==> config.mk <==
export PLATFORM = asap7
export DESIGN_NAME = noc_inject_scheduler_flat
export DESIGN_NICKNAME = d
export VERILOG_FILES = /design/src/rtl/noc_inject_scheduler_if.sv /design/src/rtl/noc_inject_scheduler.sv /design/src/flat_wrapper.sv
export SDC_FILE = /design/constraint.sdc
export NUM_CORES = 1
export LEC_CHECK = 0
export ABC_AREA = 0
export BUFFER_PORTS_ARGS = -buffer_cell BUFx2_ASAP7_75t_R
export CAP_MARGIN = 40
export CELL_PAD_IN_SITES_DETAIL_PLACEMENT = 1
export CELL_PAD_IN_SITES_GLOBAL_PLACEMENT = 2
export CORE_MARGIN = 1.5
export CORE_UTILIZATION = 27
export CORNER = BC
export DETAILED_ROUTE_END_ITERATION = 10
export HOLD_SLACK_MARGIN = 10.0
export PLACE_DENSITY_LB_ADDON = 0.1
export REMOVE_ABC_BUFFERS = 1
export SKIP_LAST_GASP = 1
export SLEW_MARGIN = 25
export SYNTH_ARGS = -nofsm -noshare
export SYNTH_HDL_FRONTEND = slang
export SYNTH_SLANG_ARGS = --single-unit
==> constraint.sdc <==
# times in ps, capacitances in fF
create_clock -name clock -period 220 [get_ports clock]
set_input_delay 44 -clock clock [delete_from_list [all_inputs] [get_ports clock]]
set_output_delay 44 -clock clock [all_outputs]
set_load 1 [all_outputs]
==> src/rtl/noc_inject_scheduler_if.sv <==
// ============================================================================
// Module      : noc_inject_scheduler_if
// Description : Requester, mesh-control and status bundle of the injection
//               scheduler.
// Revision    : 1.0 - initial release
// ============================================================================
`default_nettype none

interface noc_inject_scheduler_if;
  logic [3:0]  req_valid;
  logic [7:0]  req_dest;
  logic [35:0] req_data;
  logic [3:0]  req_ready;
  logic [3:0]  processor_ready_signals;
  logic        block_req;
  logic [10:0] p0_configure;
  logic [10:0] p1_configure;
  logic [10:0] p2_configure;
  logic [10:0] p3_configure;
  logic        block_all_paths;
  logic        busy;
  logic [1:0]  grant_id;
  logic        err_self;
  logic        err_timeout;

  modport slave (
    input  req_valid, req_dest, req_data, processor_ready_signals, block_req,
    output req_ready, p0_configure, p1_configure, p2_configure, p3_configure,
           block_all_paths, busy, grant_id, err_self, err_timeout
  );

  modport master (
    output req_valid, req_dest, req_data, processor_ready_signals, block_req,
    input  req_ready, p0_configure, p1_configure, p2_configure, p3_configure,
           block_all_paths, busy, grant_id, err_self, err_timeout
  );
endinterface

`default_nettype wire

==> src/rtl/noc_inject_scheduler.sv <==
// ============================================================================
// Module      : noc_inject_scheduler
// Description : Round-robin injection scheduler for the 2x2 mesh; holds one
//               configure word at a time and owns the fabric freeze control.
// Revision    : 1.0 - initial release
// ============================================================================
`default_nettype none

module noc_inject_scheduler #(
  parameter int HOLD_CYCLES = 3,
  parameter int GAP_CYCLES  = 1,
  parameter int TIMEOUT     = 255
) (
  input  logic                   clock,
  input  logic                   reset,
  noc_inject_scheduler_if.slave  bus
);

  typedef enum logic [2:0] {
    ST_IDLE       = 3'd0,
    ST_DRIVE      = 3'd1,
    ST_GAP        = 3'd2,
    ST_WAIT_READY = 3'd3,
    ST_BLOCKED    = 3'd4
  } state_t;

  localparam logic [7:0] c_hold_last    = 8'(HOLD_CYCLES - 1);
  localparam logic [7:0] c_gap_last     = 8'(GAP_CYCLES - 1);
  localparam logic [7:0] c_timeout_last = 8'(TIMEOUT - 1);
  localparam bit         c_skip_gap     = (GAP_CYCLES == 0);

  state_t      r_state;
  state_t      w_next_state;
  logic [7:0]  r_cnt;
  logic [7:0]  w_next_cnt;
  logic [1:0]  r_rr_ptr;
  logic [1:0]  r_grant_id;
  logic [10:0] r_word;
  logic        r_err_self;
  logic        r_err_timeout;
  logic        r_block;

  logic [3:0]  w_eligible;
  logic [1:0]  w_winner;
  logic [1:0]  w_sel_dest;
  logic [8:0]  w_sel_data;
  logic        w_accept;
  logic [3:0]  w_req_ready;
  logic        w_self_err;
  logic        w_timeout;

  logic [1:0]  w_dest_arr [4];
  logic [8:0]  w_data_arr [4];
  logic [10:0] w_cfg      [4];

  // Scan from the pointer downwards in reverse so the nearest eligible index wins.
  function automatic logic [1:0] rr_pick(input logic [3:0] elig, input logic [1:0] ptr);
    logic [1:0] idx;
    rr_pick = ptr;
    for (int k = 3; k >= 0; k--) begin
      idx = ptr + 2'(k);
      if (elig[idx]) rr_pick = idx;
    end
  endfunction

  for (genvar g = 0; g < 4; g++) begin : g_lane
    assign w_dest_arr[g] = bus.req_dest[2*g +: 2];
    assign w_data_arr[g] = bus.req_data[9*g +: 9];
    assign w_cfg[g]      = (r_state == ST_DRIVE && r_grant_id == 2'(g)) ? r_word : 11'd0;
  end

  assign w_eligible = bus.req_valid & bus.processor_ready_signals;
  assign w_winner   = rr_pick(w_eligible, r_rr_ptr);
  assign w_sel_dest = w_dest_arr[w_winner];
  assign w_sel_data = w_data_arr[w_winner];

  always_comb begin
    w_next_state = r_state;
    w_next_cnt   = r_cnt;
    w_accept     = 1'b0;
    w_req_ready  = 4'd0;
    w_self_err   = 1'b0;
    w_timeout    = 1'b0;
    case (r_state)
      ST_IDLE: begin
        if (bus.block_req) begin
          w_next_state = ST_BLOCKED;
        end else if (|w_eligible) begin
          w_accept    = 1'b1;
          w_req_ready = 4'b0001 << w_winner;
          if (w_sel_dest == w_winner) begin
            w_self_err = 1'b1;
          end else begin
            w_next_state = ST_DRIVE;
            w_next_cnt   = 8'd0;
          end
        end
      end
      ST_DRIVE: begin
        if (r_cnt == c_hold_last) begin
          w_next_cnt   = 8'd0;
          w_next_state = c_skip_gap ? ST_WAIT_READY : ST_GAP;
        end else begin
          w_next_cnt = r_cnt + 8'd1;
        end
      end
      ST_GAP: begin
        if (r_cnt == c_gap_last) begin
          w_next_cnt   = 8'd0;
          w_next_state = ST_WAIT_READY;
        end else begin
          w_next_cnt = r_cnt + 8'd1;
        end
      end
      ST_WAIT_READY: begin
        if (bus.processor_ready_signals[r_grant_id]) begin
          w_next_state = ST_IDLE;
        end else if (r_cnt == c_timeout_last) begin
          w_timeout    = 1'b1;
          w_next_state = ST_IDLE;
        end else begin
          w_next_cnt = r_cnt + 8'd1;
        end
      end
      ST_BLOCKED: begin
        if (!bus.block_req) w_next_state = ST_IDLE;
      end
      default: w_next_state = ST_IDLE;
    endcase
  end

  always_ff @(posedge clock or posedge reset) begin
    if (reset) begin
      r_state       <= ST_IDLE;
      r_cnt         <= 8'd0;
      r_rr_ptr      <= 2'd0;
      r_grant_id    <= 2'd0;
      r_word        <= 11'd0;
      r_err_self    <= 1'b0;
      r_err_timeout <= 1'b0;
      r_block       <= 1'b0;
    end else begin
      r_state       <= w_next_state;
      r_cnt         <= w_next_cnt;
      r_err_self    <= w_self_err;
      r_err_timeout <= w_timeout;
      r_block       <= (w_next_state == ST_BLOCKED);
      if (w_accept) begin
        r_grant_id <= w_winner;
        r_rr_ptr   <= w_winner + 2'd1;
        r_word     <= {w_sel_dest, w_sel_data};
      end
    end
  end

  // Configure lanes decode from state so an async reset blanks them at once.
  assign bus.p0_configure    = w_cfg[0];
  assign bus.p1_configure    = w_cfg[1];
  assign bus.p2_configure    = w_cfg[2];
  assign bus.p3_configure    = w_cfg[3];
  assign bus.req_ready       = w_req_ready;
  assign bus.block_all_paths = r_block;
  assign bus.busy            = (r_state != ST_IDLE);
  assign bus.grant_id        = r_grant_id;
  assign bus.err_self        = r_err_self;
  assign bus.err_timeout     = r_err_timeout;

endmodule

`default_nettype wire

==> src/flat_wrapper.sv <==
// flat-port wrapper written by rule: the top's interface ports become plain ports
module noc_inject_scheduler_flat 
#(
  parameter int HOLD_CYCLES = 3,
  parameter int GAP_CYCLES  = 1,
  parameter int TIMEOUT     = 255
)
  (clock, reset, bus_req_valid, bus_req_dest, bus_req_data, bus_processor_ready_signals, bus_block_req, bus_req_ready, bus_p0_configure, bus_p1_configure, bus_p2_configure, bus_p3_configure, bus_block_all_paths, bus_busy, bus_grant_id, bus_err_self, bus_err_timeout);
  noc_inject_scheduler_if bus_i ();
  input  logic clock;
  input  logic reset;
  input wire logic [$bits(bus_i.req_valid)-1:0] bus_req_valid;
  input wire logic [$bits(bus_i.req_dest)-1:0] bus_req_dest;
  input wire logic [$bits(bus_i.req_data)-1:0] bus_req_data;
  input wire logic [$bits(bus_i.processor_ready_signals)-1:0] bus_processor_ready_signals;
  input wire logic [$bits(bus_i.block_req)-1:0] bus_block_req;
  output wire logic [$bits(bus_i.req_ready)-1:0] bus_req_ready;
  output wire logic [$bits(bus_i.p0_configure)-1:0] bus_p0_configure;
  output wire logic [$bits(bus_i.p1_configure)-1:0] bus_p1_configure;
  output wire logic [$bits(bus_i.p2_configure)-1:0] bus_p2_configure;
  output wire logic [$bits(bus_i.p3_configure)-1:0] bus_p3_configure;
  output wire logic [$bits(bus_i.block_all_paths)-1:0] bus_block_all_paths;
  output wire logic [$bits(bus_i.busy)-1:0] bus_busy;
  output wire logic [$bits(bus_i.grant_id)-1:0] bus_grant_id;
  output wire logic [$bits(bus_i.err_self)-1:0] bus_err_self;
  output wire logic [$bits(bus_i.err_timeout)-1:0] bus_err_timeout;
  assign bus_i.req_valid = bus_req_valid;
  assign bus_i.req_dest = bus_req_dest;
  assign bus_i.req_data = bus_req_data;
  assign bus_i.processor_ready_signals = bus_processor_ready_signals;
  assign bus_i.block_req = bus_block_req;
  assign bus_req_ready = bus_i.req_ready;
  assign bus_p0_configure = bus_i.p0_configure;
  assign bus_p1_configure = bus_i.p1_configure;
  assign bus_p2_configure = bus_i.p2_configure;
  assign bus_p3_configure = bus_i.p3_configure;
  assign bus_block_all_paths = bus_i.block_all_paths;
  assign bus_busy = bus_i.busy;
  assign bus_grant_id = bus_i.grant_id;
  assign bus_err_self = bus_i.err_self;
  assign bus_err_timeout = bus_i.err_timeout;
  noc_inject_scheduler #(.HOLD_CYCLES(HOLD_CYCLES), .GAP_CYCLES(GAP_CYCLES), .TIMEOUT(TIMEOUT)) u_core (.clock(clock), .reset(reset), .bus(bus_i));
endmodule
==> summary.md, run 1 <==
| Metric | Value |
|---|---|
| Diode count | 0 |
| RSZ-0062 raised after global routing | yes |
| Vias in the first global route | roughly 3600 |
| Ys Warns | 1 |
| Critical Path Max Stage Delay | 56 ps |
| Final Max Tran Viols | 0 |
| Nets | between 500 and 600 |
| Site Rows | 43 |
| Final GP Congestion | 0.5126 |
| Largest net degree at the start of global routing | 29 |
| Status | complete, but fails checks |
| Critical path arrival | about 230 ps |
| Startpoint Class | flip-flop |
| Clock root cell | BUFx4 |
| Async set-or-reset flop fraction in the synthesized netlist | 1.000 |
| Setup Crit Path Kind | flip-flop to output pin |
| Max Freq | approximately 3600 MHz |
| MaxCap Viol Count | 0 |
| Seq pwr share | 0.241 |
| Final worst slack | -55.44 ps |
| DR vias/cell | 6.176 |
| Minimum clock period | 275.4 ps |
| Worst-Margin Slew | 72.89 ps |
| # fillers | 964 |
| Number of synthesized register bits | 28 |
| Tcrit/Tclk final | 1.252 |
| Die Span X | about 15 um |
| Detailed placement HPWL | 965 um |
| Routed wl M3 | 579 um |
| Area after DPL | 51.58 sq um |
| Post-DRT Antenna Nets | 0 |
| Wire length on M2 | a little under 500 um |
| Clk pwr share | 0.064 |
| Clock sinks | 28 |
| Total number of vias | 3681 |
| Main synth FF type | DFFASRHQNx1 |
| Leakage power | 35.47 nW |
| Htree depth | 1 |
| Min-Delay Path Class | input pin to flip-flop |
| Relative slew margins | 0.7722 |
| Port Buffer Count | approximately 110 |
| Reg clk slew, reported paths | 23 ps |
| CP Cell Sequence | AO221x1 > AND3x2 > AOI21x1 > BUFx6f > AND2x4 > AND3x1 > BUFx3 |
| Final setup viols | between 70 and 80 |
| DRC violations left | 0 |
| PD cells | 27000 mW/mm^2 |
| Int Power | 0.8798 mW |
| Crit-path max FO | 7 |
| Total Routing Usage GR | 0.06797 |
| TritonCTS clock tree | done |
| Layout Utilization | 0.4245 |
| Post-Synthesis Cell Area | 37.22 sq um |
| Starting Density | 0.2736 |
| Setup Skew | 2.762 ps |
| Post-synthesis area per instance | 0.1178 sq um |
| Clk buf depth | 2 |
| Gate power share | 0.695 |
| Proportion of layout cells with a drive suffix above 1 | 0.5333 |
| Die area | around 220 sq um |
| WL final | 1226 um |
| Unique masters post-synth | 35 |
| I/O pins | about 110 |
| Fin area | between 50 and 60 sq um |
| Total global routing overflow | 0 |
| 1st-iter DRT viols | 55 |
| Core Box Area | approximately 140 sq um |
| P_sw | 0.6793 mW |
| First-pass GRT wire length | 1877 um |
| Growth of design area from synthesis to finish | 55.15% |
| CTS Buf Count | 3 |
| Syn Inst Count | 316 |
| DR pass1 iterations | 3 |
| Final Hold Vio Count | 0 |
| M4 routed WL | 83 um |
| Post-DR wirelength/cell | roughly 2.1 um |
| Max VDD drop | between 5 and 6 mV |
| CP max stage cell | DFFASRHQNx1 |
| Failing checks | negative setup slack |
| PnR Total Power | 1.559 mW |
| Clock insertion delay at the later pin of the skew report | 43 ps |
| Worst Setup End Kind | output pin |
| Sw frac | 0.4357 |
| Worst EP required | 176 ps |
| Post-synthesis sequential area ratio | 0.2852 |
| Die Ht | 14.74 um |
==> cell usage after synthesis, types with 5 or more instances <==
| master | number | share of area |
|---|---|---|
| INVx1 | 25 | 0.029 |
| NOR2x1 | 57 | 0.13 |
| AO222x2 | 8 | 0.038 |
| OR4x1 | 5 | 0.014 |
| BUFx2 | 21 | 0.041 |
| BUFx3 | 5 | 0.012 |
| NAND2x1 | 16 | 0.038 |
| OA21x2 | 5 | 0.014 |
| OR2x2 | 8 | 0.019 |
| OAI21x1 | 12 | 0.038 |
| OR3x1 | 14 | 0.033 |
| AND2x2 | 10 | 0.024 |
| AND3x1 | 26 | 0.061 |
| DFFASRHQNx1 | 28 | 0.29 |
| OA211x2 | 11 | 0.034 |
| AO21x1 | 34 | 0.080 |
==> state kept, by name, summed over array words and instances, names as in the netlist <==
name                        cells
u_core.bus.err_timeout          1
u_core.r_cnt                    8
u_core.bus.err_self             1
u_core.r_word                  11
u_core.r_rr_ptr                 2
u_core.bus.grant_id             2
u_core.bus.block_all_paths      1
u_core.r_state                  2
==> metal layers <==
layer,part of all wire,global-route usage
M3,0.47,0.1366
M7,0,0
M2,0.40,0.1503
M4,0.068,0.01975
M6,0,0
M5,0.056,0.02415
==> per-stage QoR <==
step	cells	setup TNS, ps	worst slack, ps	hold slack (ps)
6_report	596	-1823	-55.44	15.28
3_5_place_dp	563	-766.5	-35.18	43.97
2_1_floorplan	315	-897.6	-52.56	40.31
5_1_grt	596	-2260	-62.11	14.74
3_3_place_gp	563	-726.9	-33.63	43.82
4_1_cts	587	-1825	-62.45	15.45
==> cells by family (layout without fill, tap and decap cells) <==
group / count (synthesis) / count (layout) / share of synthesized area
flops: 28 / 28 / 0.2852
simple gates: 146 / 146 / 0.3553
other cells: 1 / 28 / 0.001175
xor+xnor: 1 / 1 / 0.004309
compound gates: 87 / 87 / 0.2652
buf+inv: 53 / 220 / 0.08892
==> critical path: cells and delay by family, from the launching register on <==
kind | cells | cell delay (ps)
AO/OA/AOI/OAI | 2 | 52
buffers and inverters | 2 | 32
flip-flops | 1 | 56
AND/OR/NAND/NOR | 3 | 46
==> timing repair <==
item / CTS / global route
hold endpoints to repair: 0 / 0
pin swaps: 19 / 25
setup buffers: 16 / 10
gates cloned: 5 / 0
gates resized for setup: 87 / 18
hold buffers: 0 / 0
endpoints found under the setup margin: 72 / 72
==> cell usage in the layout, fill, tap and decap left out, types with 15 or more instances in the layout <==
cell	instances
BUFx3	113
BUFx2	60
AO21x1	33
NOR2x1	31
DFFASRHQNx1	28
TIEHIx1	28
AND3x1	26
NOR2x2	26
INVx1	25
BUFx6f	17
NAND2x1	15
==> final timing paths <==
check / cells past startpoint / endpoint / slack (ps) / startpoint
min: 2 / u_core.bus.block_all_paths / 15 / bus_block_req
min reg2reg: 1 / u_core.r_cnt[7] / 44 / u_core.r_cnt[7]
max reg2reg: 12 / u_core.r_word[6] / -48 / u_core.r_rr_ptr[0]
max: 7 / bus_req_ready[3] / -55 / u_core.r_rr_ptr[0]
min in group asynchronous: 3 / u_core.r_word[4] / 18 / reset
max in group asynchronous: 3 / u_core.r_cnt[6] / 180 / reset
==> final cells by class <==
cell class | count | area, sq um | area share
Clock inverter | 1 | 0.07290 | 0.001262
Multi-Input combinational cell | 234 | 25.08 | 0.4342
Tap cell | 86 | 2.508 | 0.04342
Inverter | 25 | 1.094 | 0.01893
Clock buffer | 3 | 0.3062 | 0.005302
Tie cell | 28 | 1.225 | 0.02121
Timing Repair Buffer | 191 | 16.85 | 0.2918
Sequential cell | 28 | 10.61 | 0.1838
==> power groups by stage <==
stage	registers (mW)	logic [mW]	clock network, mW
floorplan	0.365	0.588	0
global placement	0.363	0.881	0
detailed placement	0.363	0.886	0
global route	0.382	1.13	0.107
finish	0.375	1.08	0.101
CTS	0.367	1.03	0.102
(Power assumes the default switching activity.)
==> run 2: changes to the inputs <==
CORE_ASPECT_RATIO = 1.75   (was not set)
==> run 2 against run 1 <==
The flow still finishes with violations (negative setup slack). Worst setup slack improved by 6.0 ps. Utilization rose by 0.43 points. Fmax rose by 2.2%. Largest power group unchanged.
==> summary.md, run 2 (synthesized netlist as in run 1, its figures left out) <==
| Metric | Value |
|---|---|
| Final Hold Vio Count | 0 (unchanged) |
| I/O pins | 109 (unchanged) |
| Final worst slack | -49.43 ps (+6.014 ps) |
| Clock insertion delay at the later pin of the skew report | 43 ps (about the same) |
| Die area | 220.1 sq um (+1.3%) |
| TritonCTS clock tree | done |
| Worst reg2reg endpoint | u_core.r_cnt[2] |
| Setup Crit Path Kind | flip-flop to output pin |
| Vias in the first global route | 3644 (+0.58%) |
| Clock root cell | BUFx4 |
| Fin area | 58.44 sq um (+1.2%) |
| Diode count | 0 (unchanged) |
| Reg clk slew, reported paths | 23 ps (about the same) |
| Final setup viols | 69 (-2.8%) |
| Hold Path Stages | 2 (unchanged) |
| Failing checks | negative setup slack |
| Startpoint Class | flip-flop |
| Inst Count DP | 584 (+3.7%) |
| Total Routing Usage GR | 0.06940 (+0.001429) |
| DRC violations left | 0 (unchanged) |
| RSZ-0062 raised after global routing | yes |
| Max Freq | 3712 MHz (+2.2%) |
| Most common cell after layout, fill and taps aside | BUFx3 |
| Die Ht | 18.53 um (+26%) |
| Reg area | 10.61 sq um (unchanged) |
| Reg-to-reg slack, setup | -40 ps (+9 ps) |
| Worst-Margin Slew | 73.18 ps (+0.2888 ps) |
| Post-DRT Antenna Nets | 0 (unchanged) |
| Min-Delay Path Class | input pin to flip-flop |
| Detailed placement HPWL | 1016 um (+5.3%) |
| WL final | 1268 um (+3.4%) |
| R2R cell count | 10 (-2) |
| Area after DPL | 51.85 sq um (+0.51%) |
| Largest reg by FF count | u_core.r_word |
| PD cells | 26550 mW/mm^2 (-1.7%) |
| Worst Setup End Kind | output pin |
| Leakage power | 35.65 nW (+0.51%) |
| Total global routing overflow | 0 (unchanged) |
| Minimum clock period | 269.4 ps (-6.014 ps) |
| CTS Buf Count | 3 (unchanged) |
| Final Max Tran Viols | 0 (unchanged) |
| Crit-path max FO | 7 (unchanged) |
| Growth of design area from synthesis to finish | 56.99% |
| DR pass1 iterations | 4 (+1) |
| Worst EP required | 176 ps (about the same) |
| Htree depth | 1 (unchanged) |
| Tcrit/Tclk final | 1.225 (-0.02734) |
| Post-DR wirelength/cell | 2.069 um (+0.56%) |
| # fillers | 942 (-2.3%) |
| Max FFs per register | 11 (unchanged) |
| Hold EP | u_core.bus.block_all_paths |
| Worst r2r src | u_core.r_rr_ptr[0] |
| Largest net degree at the start of global routing | 29 (unchanged) |
| Hold wc startpoint | bus_block_req |
| 1st-iter DRT viols | 60 (+9.1%) |
| First-pass GRT wire length | 1917 um (+2.1%) |
| Final GP Congestion | 0.5310 (+3.6%) |
| Clock sinks | 28 (unchanged) |
| Max VDD drop | 5.085 mV (-5.8%) |
| Starting Density | 0.2731 (-0.0004979) |
| Setup Skew | 3.206 ps (+0.4446 ps) |
| Clk buf depth | 2 (unchanged) |
| DR vias/cell | 5.889 (-4.6%) |
| Dpl ws | -34.90 ps (+0.2790 ps) |
| Die Span X | 11.88 um (-19%) |
| Area of the multi-input gates | 25.75 sq um (+2.7%) |
| Status | complete, but fails checks |
| Total number of vias | 3610 (-1.9%) |
| Largest regs | u_core.r_word: 11 flops, u_core.r_cnt: 8 flops |
| Commonest cells after routing, fill and taps aside | BUFx3 (101), BUFx2 (61), NOR2x2 (38) |
| Site Rows | 57 (+33%) |
| Final cell count without fillers | 613 (+2.9%) |
| Critical path arrival | 225 ps (-6 ps) |
| CTS Hold Bufs | 0 (unchanged) |
| Core Box Area | 136.3 sq um (+0.18%) |
| Proportion of layout cells with a drive suffix above 1 | 0.5491 (+0.01576) |
| Relative slew margins | 0.7713 (-0.0009030) |
| MaxCap Viol Count | 0 (unchanged) |
| Port Buffer Count | 108 (unchanged) |
| Nets | 555 (-1.9%) |
-- run 2: cell types whose count changed in the layout (fill, tap and decap cells not counted), moves of 2 or more --
| cell | before | now |
|---|---|---|
| BUFx12f | 0 | 2 |
| BUFx3 | 113 | 101 |
| BUFx4f | 1 | 3 |
| BUFx6f | 17 | 13 |
| NOR2x1 | 31 | 19 |
| NOR2x2 | 26 | 38 |
-- run 2: worst max-delay path by stage --
stage | startpoint | end
finish | u_core.r_rr_ptr[0] | bus_req_ready[1]
CTS | u_core.r_rr_ptr[0] | bus_req_ready[0]
floorplan | u_core.r_rr_ptr[0] | u_core.r_cnt[1]
detailed placement | bus_processor_ready_signals[2] | u_core.r_cnt[7]
global route | u_core.r_rr_ptr[0] | bus_req_ready[0]
global placement | bus_processor_ready_signals[2] | u_core.r_cnt[1]
-- run 2: worst max-delay path: stages (launching register included) --
cell	delay, ps
DFFASRHQNx1	52
BUFx3	20
BUFx6f	13
NAND2x1	8
AO21x2	21
AND2x4	17
BUFx3	17
AND3x1	19
BUFx2	14
-- run 2: metal layers --
metal | GRT usage | vias to the layer above | wire length (um) | part of all wire
M7 | 0 | - | 0 | 0
M6 | 0 | 0 | 0 | 0
M5 | 0.02896 | 0 | 81 | 0.064
M4 | 0.01554 | 70 | 58 | 0.046
M3 | 0.1681 | 145 | 723 | 0.57
M2 | 0.1187 | 1957 | 405 | 0.32
M1 | - | 1438 | - | -
-- run 2: through the flow --
stage          total power [mW]  TNS, ps    util  hold WS [ps]
2_1_floorplan            0.9526   -897.6       -         40.31
3_3_place_gp              1.233   -632.5  0.3804         44.26
3_5_place_dp              1.239   -665.9  0.3804         44.54
4_1_cts                   1.492    -1863  0.4145         15.05
5_1_grt                   1.613    -2373  0.4288         13.86
6_report                  1.551    -1841  0.4288         14.86
-- run 2: final cells by class --
cell class,count,area share
timing repair buffer,180,0.2747
tie,28,0.02096
tap,114,0.05689
inverter,25,0.01871
clock inverter,1,0.001248
clock buffer,3,0.005240
sequential,28,0.1816
multi-input combinational,234,0.4406
-- run 2: where the power goes --
| group | total [mW] | leakage (nW) | internal, mW | switching (mW) |
|---|---|---|---|---|
| clock network | 0.0993 | 0.277 | 0.0358 | 0.0635 |
| logic | 1.06 | 32.3 | 0.571 | 0.485 |
| registers | 0.396 | 3.05 | 0.245 | 0.151 |
-- run 2: repair_timing --
item / in CTS / in global routing
cloned: 3 / 0
gates resized for setup: 83 / 27
endpoints found under the setup margin: 71 / 71
setup buffers: 17 / 8
pin swaps: 23 / 15
==> run 3: changes to the inputs <==
CORE_UTILIZATION = 29   (was 27)
clock period = 330 ps   (was 220 ps; I/O delays follow)
==> run 3 against run 2 <==
The flow now finishes without violations. Power shrank 48%. Wire length shrank 12%. Clock power shrank 35%. Design area shrank 17%. Worst setup slack gained 67 ps. First-iteration DRC count shrank 3.3%.
==> summary.md, run 3 (synthesized netlist as in run 1, its figures left out) <==
| Metric | Value |
|---|---|
| Post-CTS setup buffers | 0 (-17) |
| CTS Hold Bufs | 0 (unchanged) |
| Die area | 208.0 sq um (-5.5%) |
| Proportion of layout cells with a drive suffix above 1 | 0.3857 (-0.1634) |
| Final Max Tran Viols | 0 (unchanged) |
| CTS Buf Count | 3 (unchanged) |
| Total number of vias | 3309 (-8.3%) |
| Max VDD drop | 2.810 mV (-45%) |
| Port Buffer Count | 108 (unchanged) |
| Clk buf depth | 2 (unchanged) |
| Relative slew margins | 0.6785 (-0.09280) |
| Final worst slack | 17.23 ps (+66.65 ps) |
| Inst Count DP | 537 (-8.0%) |
| DR pass1 iterations | 4 (unchanged) |
| CP top delay family | simple AND/OR/NAND/NOR gates |
| Setup Skew | 3.204 ps (-0.002000 ps) |
| Worst Setup End Kind | output pin |
| Core Box Area | 126.7 sq um (-7.0%) |
| Total Routing Usage GR | 0.06409 (-0.005306) |
| DR vias/cell | 6.094 (+3.5%) |
| Starting Density | 0.2938 (+0.02068) |
| Post-DRT Antenna Nets | 0 (unchanged) |
| Crit-path max FO | 15 (+8) |
| Fin Setup TNS | 0 ps (+1841 ps) |
| Largest reg by FF count | u_core.r_word |
| Final GP Congestion | 0.5222 (-1.7%) |
| Max FFs per register | 11 (unchanged) |
| WL final | 1119 um (-12%) |
| Routed wl M3 | 615 um (-15%) |
| PostCTS Resize Cnt | 0 (-100%) |
| I/O pins | 109 (unchanged) |
| Worst EP required | 264 ps (+88 ps) |
| CP Cell Sequence | INVx1 > NAND2x1 > AO21x1 > AND2x2 > AND3x1 > BUFx2 |
| # fillers | 875 (-7.1%) |
| PD cells | 16760 mW/mm^2 (-37%) |
| Critical Path Max Stage Delay | 64 ps (+12 ps) |
| Reg clk slew, reported paths | 22 ps (about the same) |
| Detailed placement HPWL | 947.3 um (-6.7%) |
| Startpoint Class | flip-flop |
| Largest net degree at the start of global routing | 22 (-24%) |
| Tcrit/Tclk final | 0.9478 |
| Post-DR wirelength/cell | 2.061 um (-0.37%) |
| Clock root cell | BUFx4 |
| RSZ-0062 raised after global routing | no |
| Clock insertion delay at the later pin of the skew report | 43 ps (about the same) |
| Worst-Margin Slew | 102.9 ps (+29.70 ps) |
| Growth of design area from synthesis to finish | 29.73% |
| Most common cell after layout, fill and taps aside | BUFx2 |
| Htree depth | 1 (unchanged) |
| Max Freq | 3197 MHz |
| Site Rows | 55 (-3.5%) |
| Min-Delay Path Class | input pin to flip-flop |
| Final Hold Vio Count | 0 (unchanged) |
| Commonest cells after routing, fill and taps aside | BUFx2 (108), NOR2x1 (57), AO21x1 (34) |
| Setup Crit Path Kind | flip-flop to output pin |
| M4 routed WL | 67 um (+16%) |
| Final setup viols | 0 (-100%) |
| Wire length on M2 | 361 um (-11%) |
| Die Span X | 11.56 um (-2.6%) |
| Worst hold slack | 37.68 ps (+22.83 ps) |
| First-pass GRT wire length | 1729 um (-9.8%) |
| Diode count | 0 (unchanged) |
| CP max stage cell | DFFASRHQNx1 |
| Minimum clock period | 312.8 ps |
| Critical path arrival | 247 ps (+21 ps) |
| 1st-iter DRT viols | 58 (-3.3%) |
| Status | finished clean |
| TritonCTS clock tree | done |
| Nets | 489 (-12%) |
| Clock sinks | 28 (unchanged) |
| WP buf/inv | 2 (-2) |
| Die Ht | 17.99 um (-2.9%) |
| Final cell count without fillers | 543 (-11%) |
| Total global routing overflow | 0 (unchanged) |
| Leakage power | 24.55 nW (-31%) |
| Dpl ws | 27.54 ps (+62.43 ps) |
| Top layer in use | M5 |
| Largest regs | u_core.r_word: 11 flops, u_core.r_cnt: 8 flops |
| DRC violations left | 0 (unchanged) |
| Vias in the first global route | 3399 (-6.7%) |
| MaxCap Viol Count | 0 (unchanged) |
-- run 3: area by class of cell --
cell class | instances | area, sq um | area share
repair buffers | 114 | 8.515 | 0.1763
well taps | 110 | 3.208 | 0.06643
flip-flops and latches | 28 | 10.61 | 0.2198
clock buffers | 3 | 0.3062 | 0.006341
multi-input cells | 234 | 23.26 | 0.4816
clock inverters | 1 | 0.07290 | 0.001510
inverters | 25 | 1.094 | 0.02264
tie cells | 28 | 1.225 | 0.02536
-- run 3: worst paths after layout --
check	start	to	depth (start not counted)	slack, ps
max	u_core.r_rr_ptr[0]	bus_req_ready[0]	6	17
min	bus_block_req	u_core.bus.block_all_paths	2	38
max reg2reg	u_core.r_rr_ptr[0]	u_core.r_cnt[1]	9	46
min reg2reg	u_core.r_cnt[7]	u_core.r_cnt[7]	1	43
max in group asynchronous	reset	u_core.r_cnt[7]	3	229
min in group asynchronous	reset	u_core.r_word[7]	2	41
-- run 3: per-stage QoR --
stage / utilization / power [mW] / instance area, sq um
final: 0.3811 / 0.8094 / 48.29
after global placement: 0.3751 / 0.7458 / 47.53
after floorplan: - / 0.6351 / 36.19
after global routing: 0.3811 / 0.8472 / 48.29
after detailed placement: 0.3768 / 0.7486 / 47.73
after CTS: 0.3797 / 0.8128 / 48.11
-- run 3: metal layers --
layer | vias up | GRT usage
M5 | 0 | 0.02810
M7 | - | 0
M1 | 1306 | -
M4 | 68 | 0.01770
M3 | 166 | 0.1530
M2 | 1769 | 0.1090
M6 | 0 | 0
-- run 3: where the power goes --
group          switching (mW)  internal (mW)  leakage, nW
Sequential             0.0856          0.163         3.05
Clock                  0.0407         0.0238        0.277
Combinational           0.253          0.243         21.2
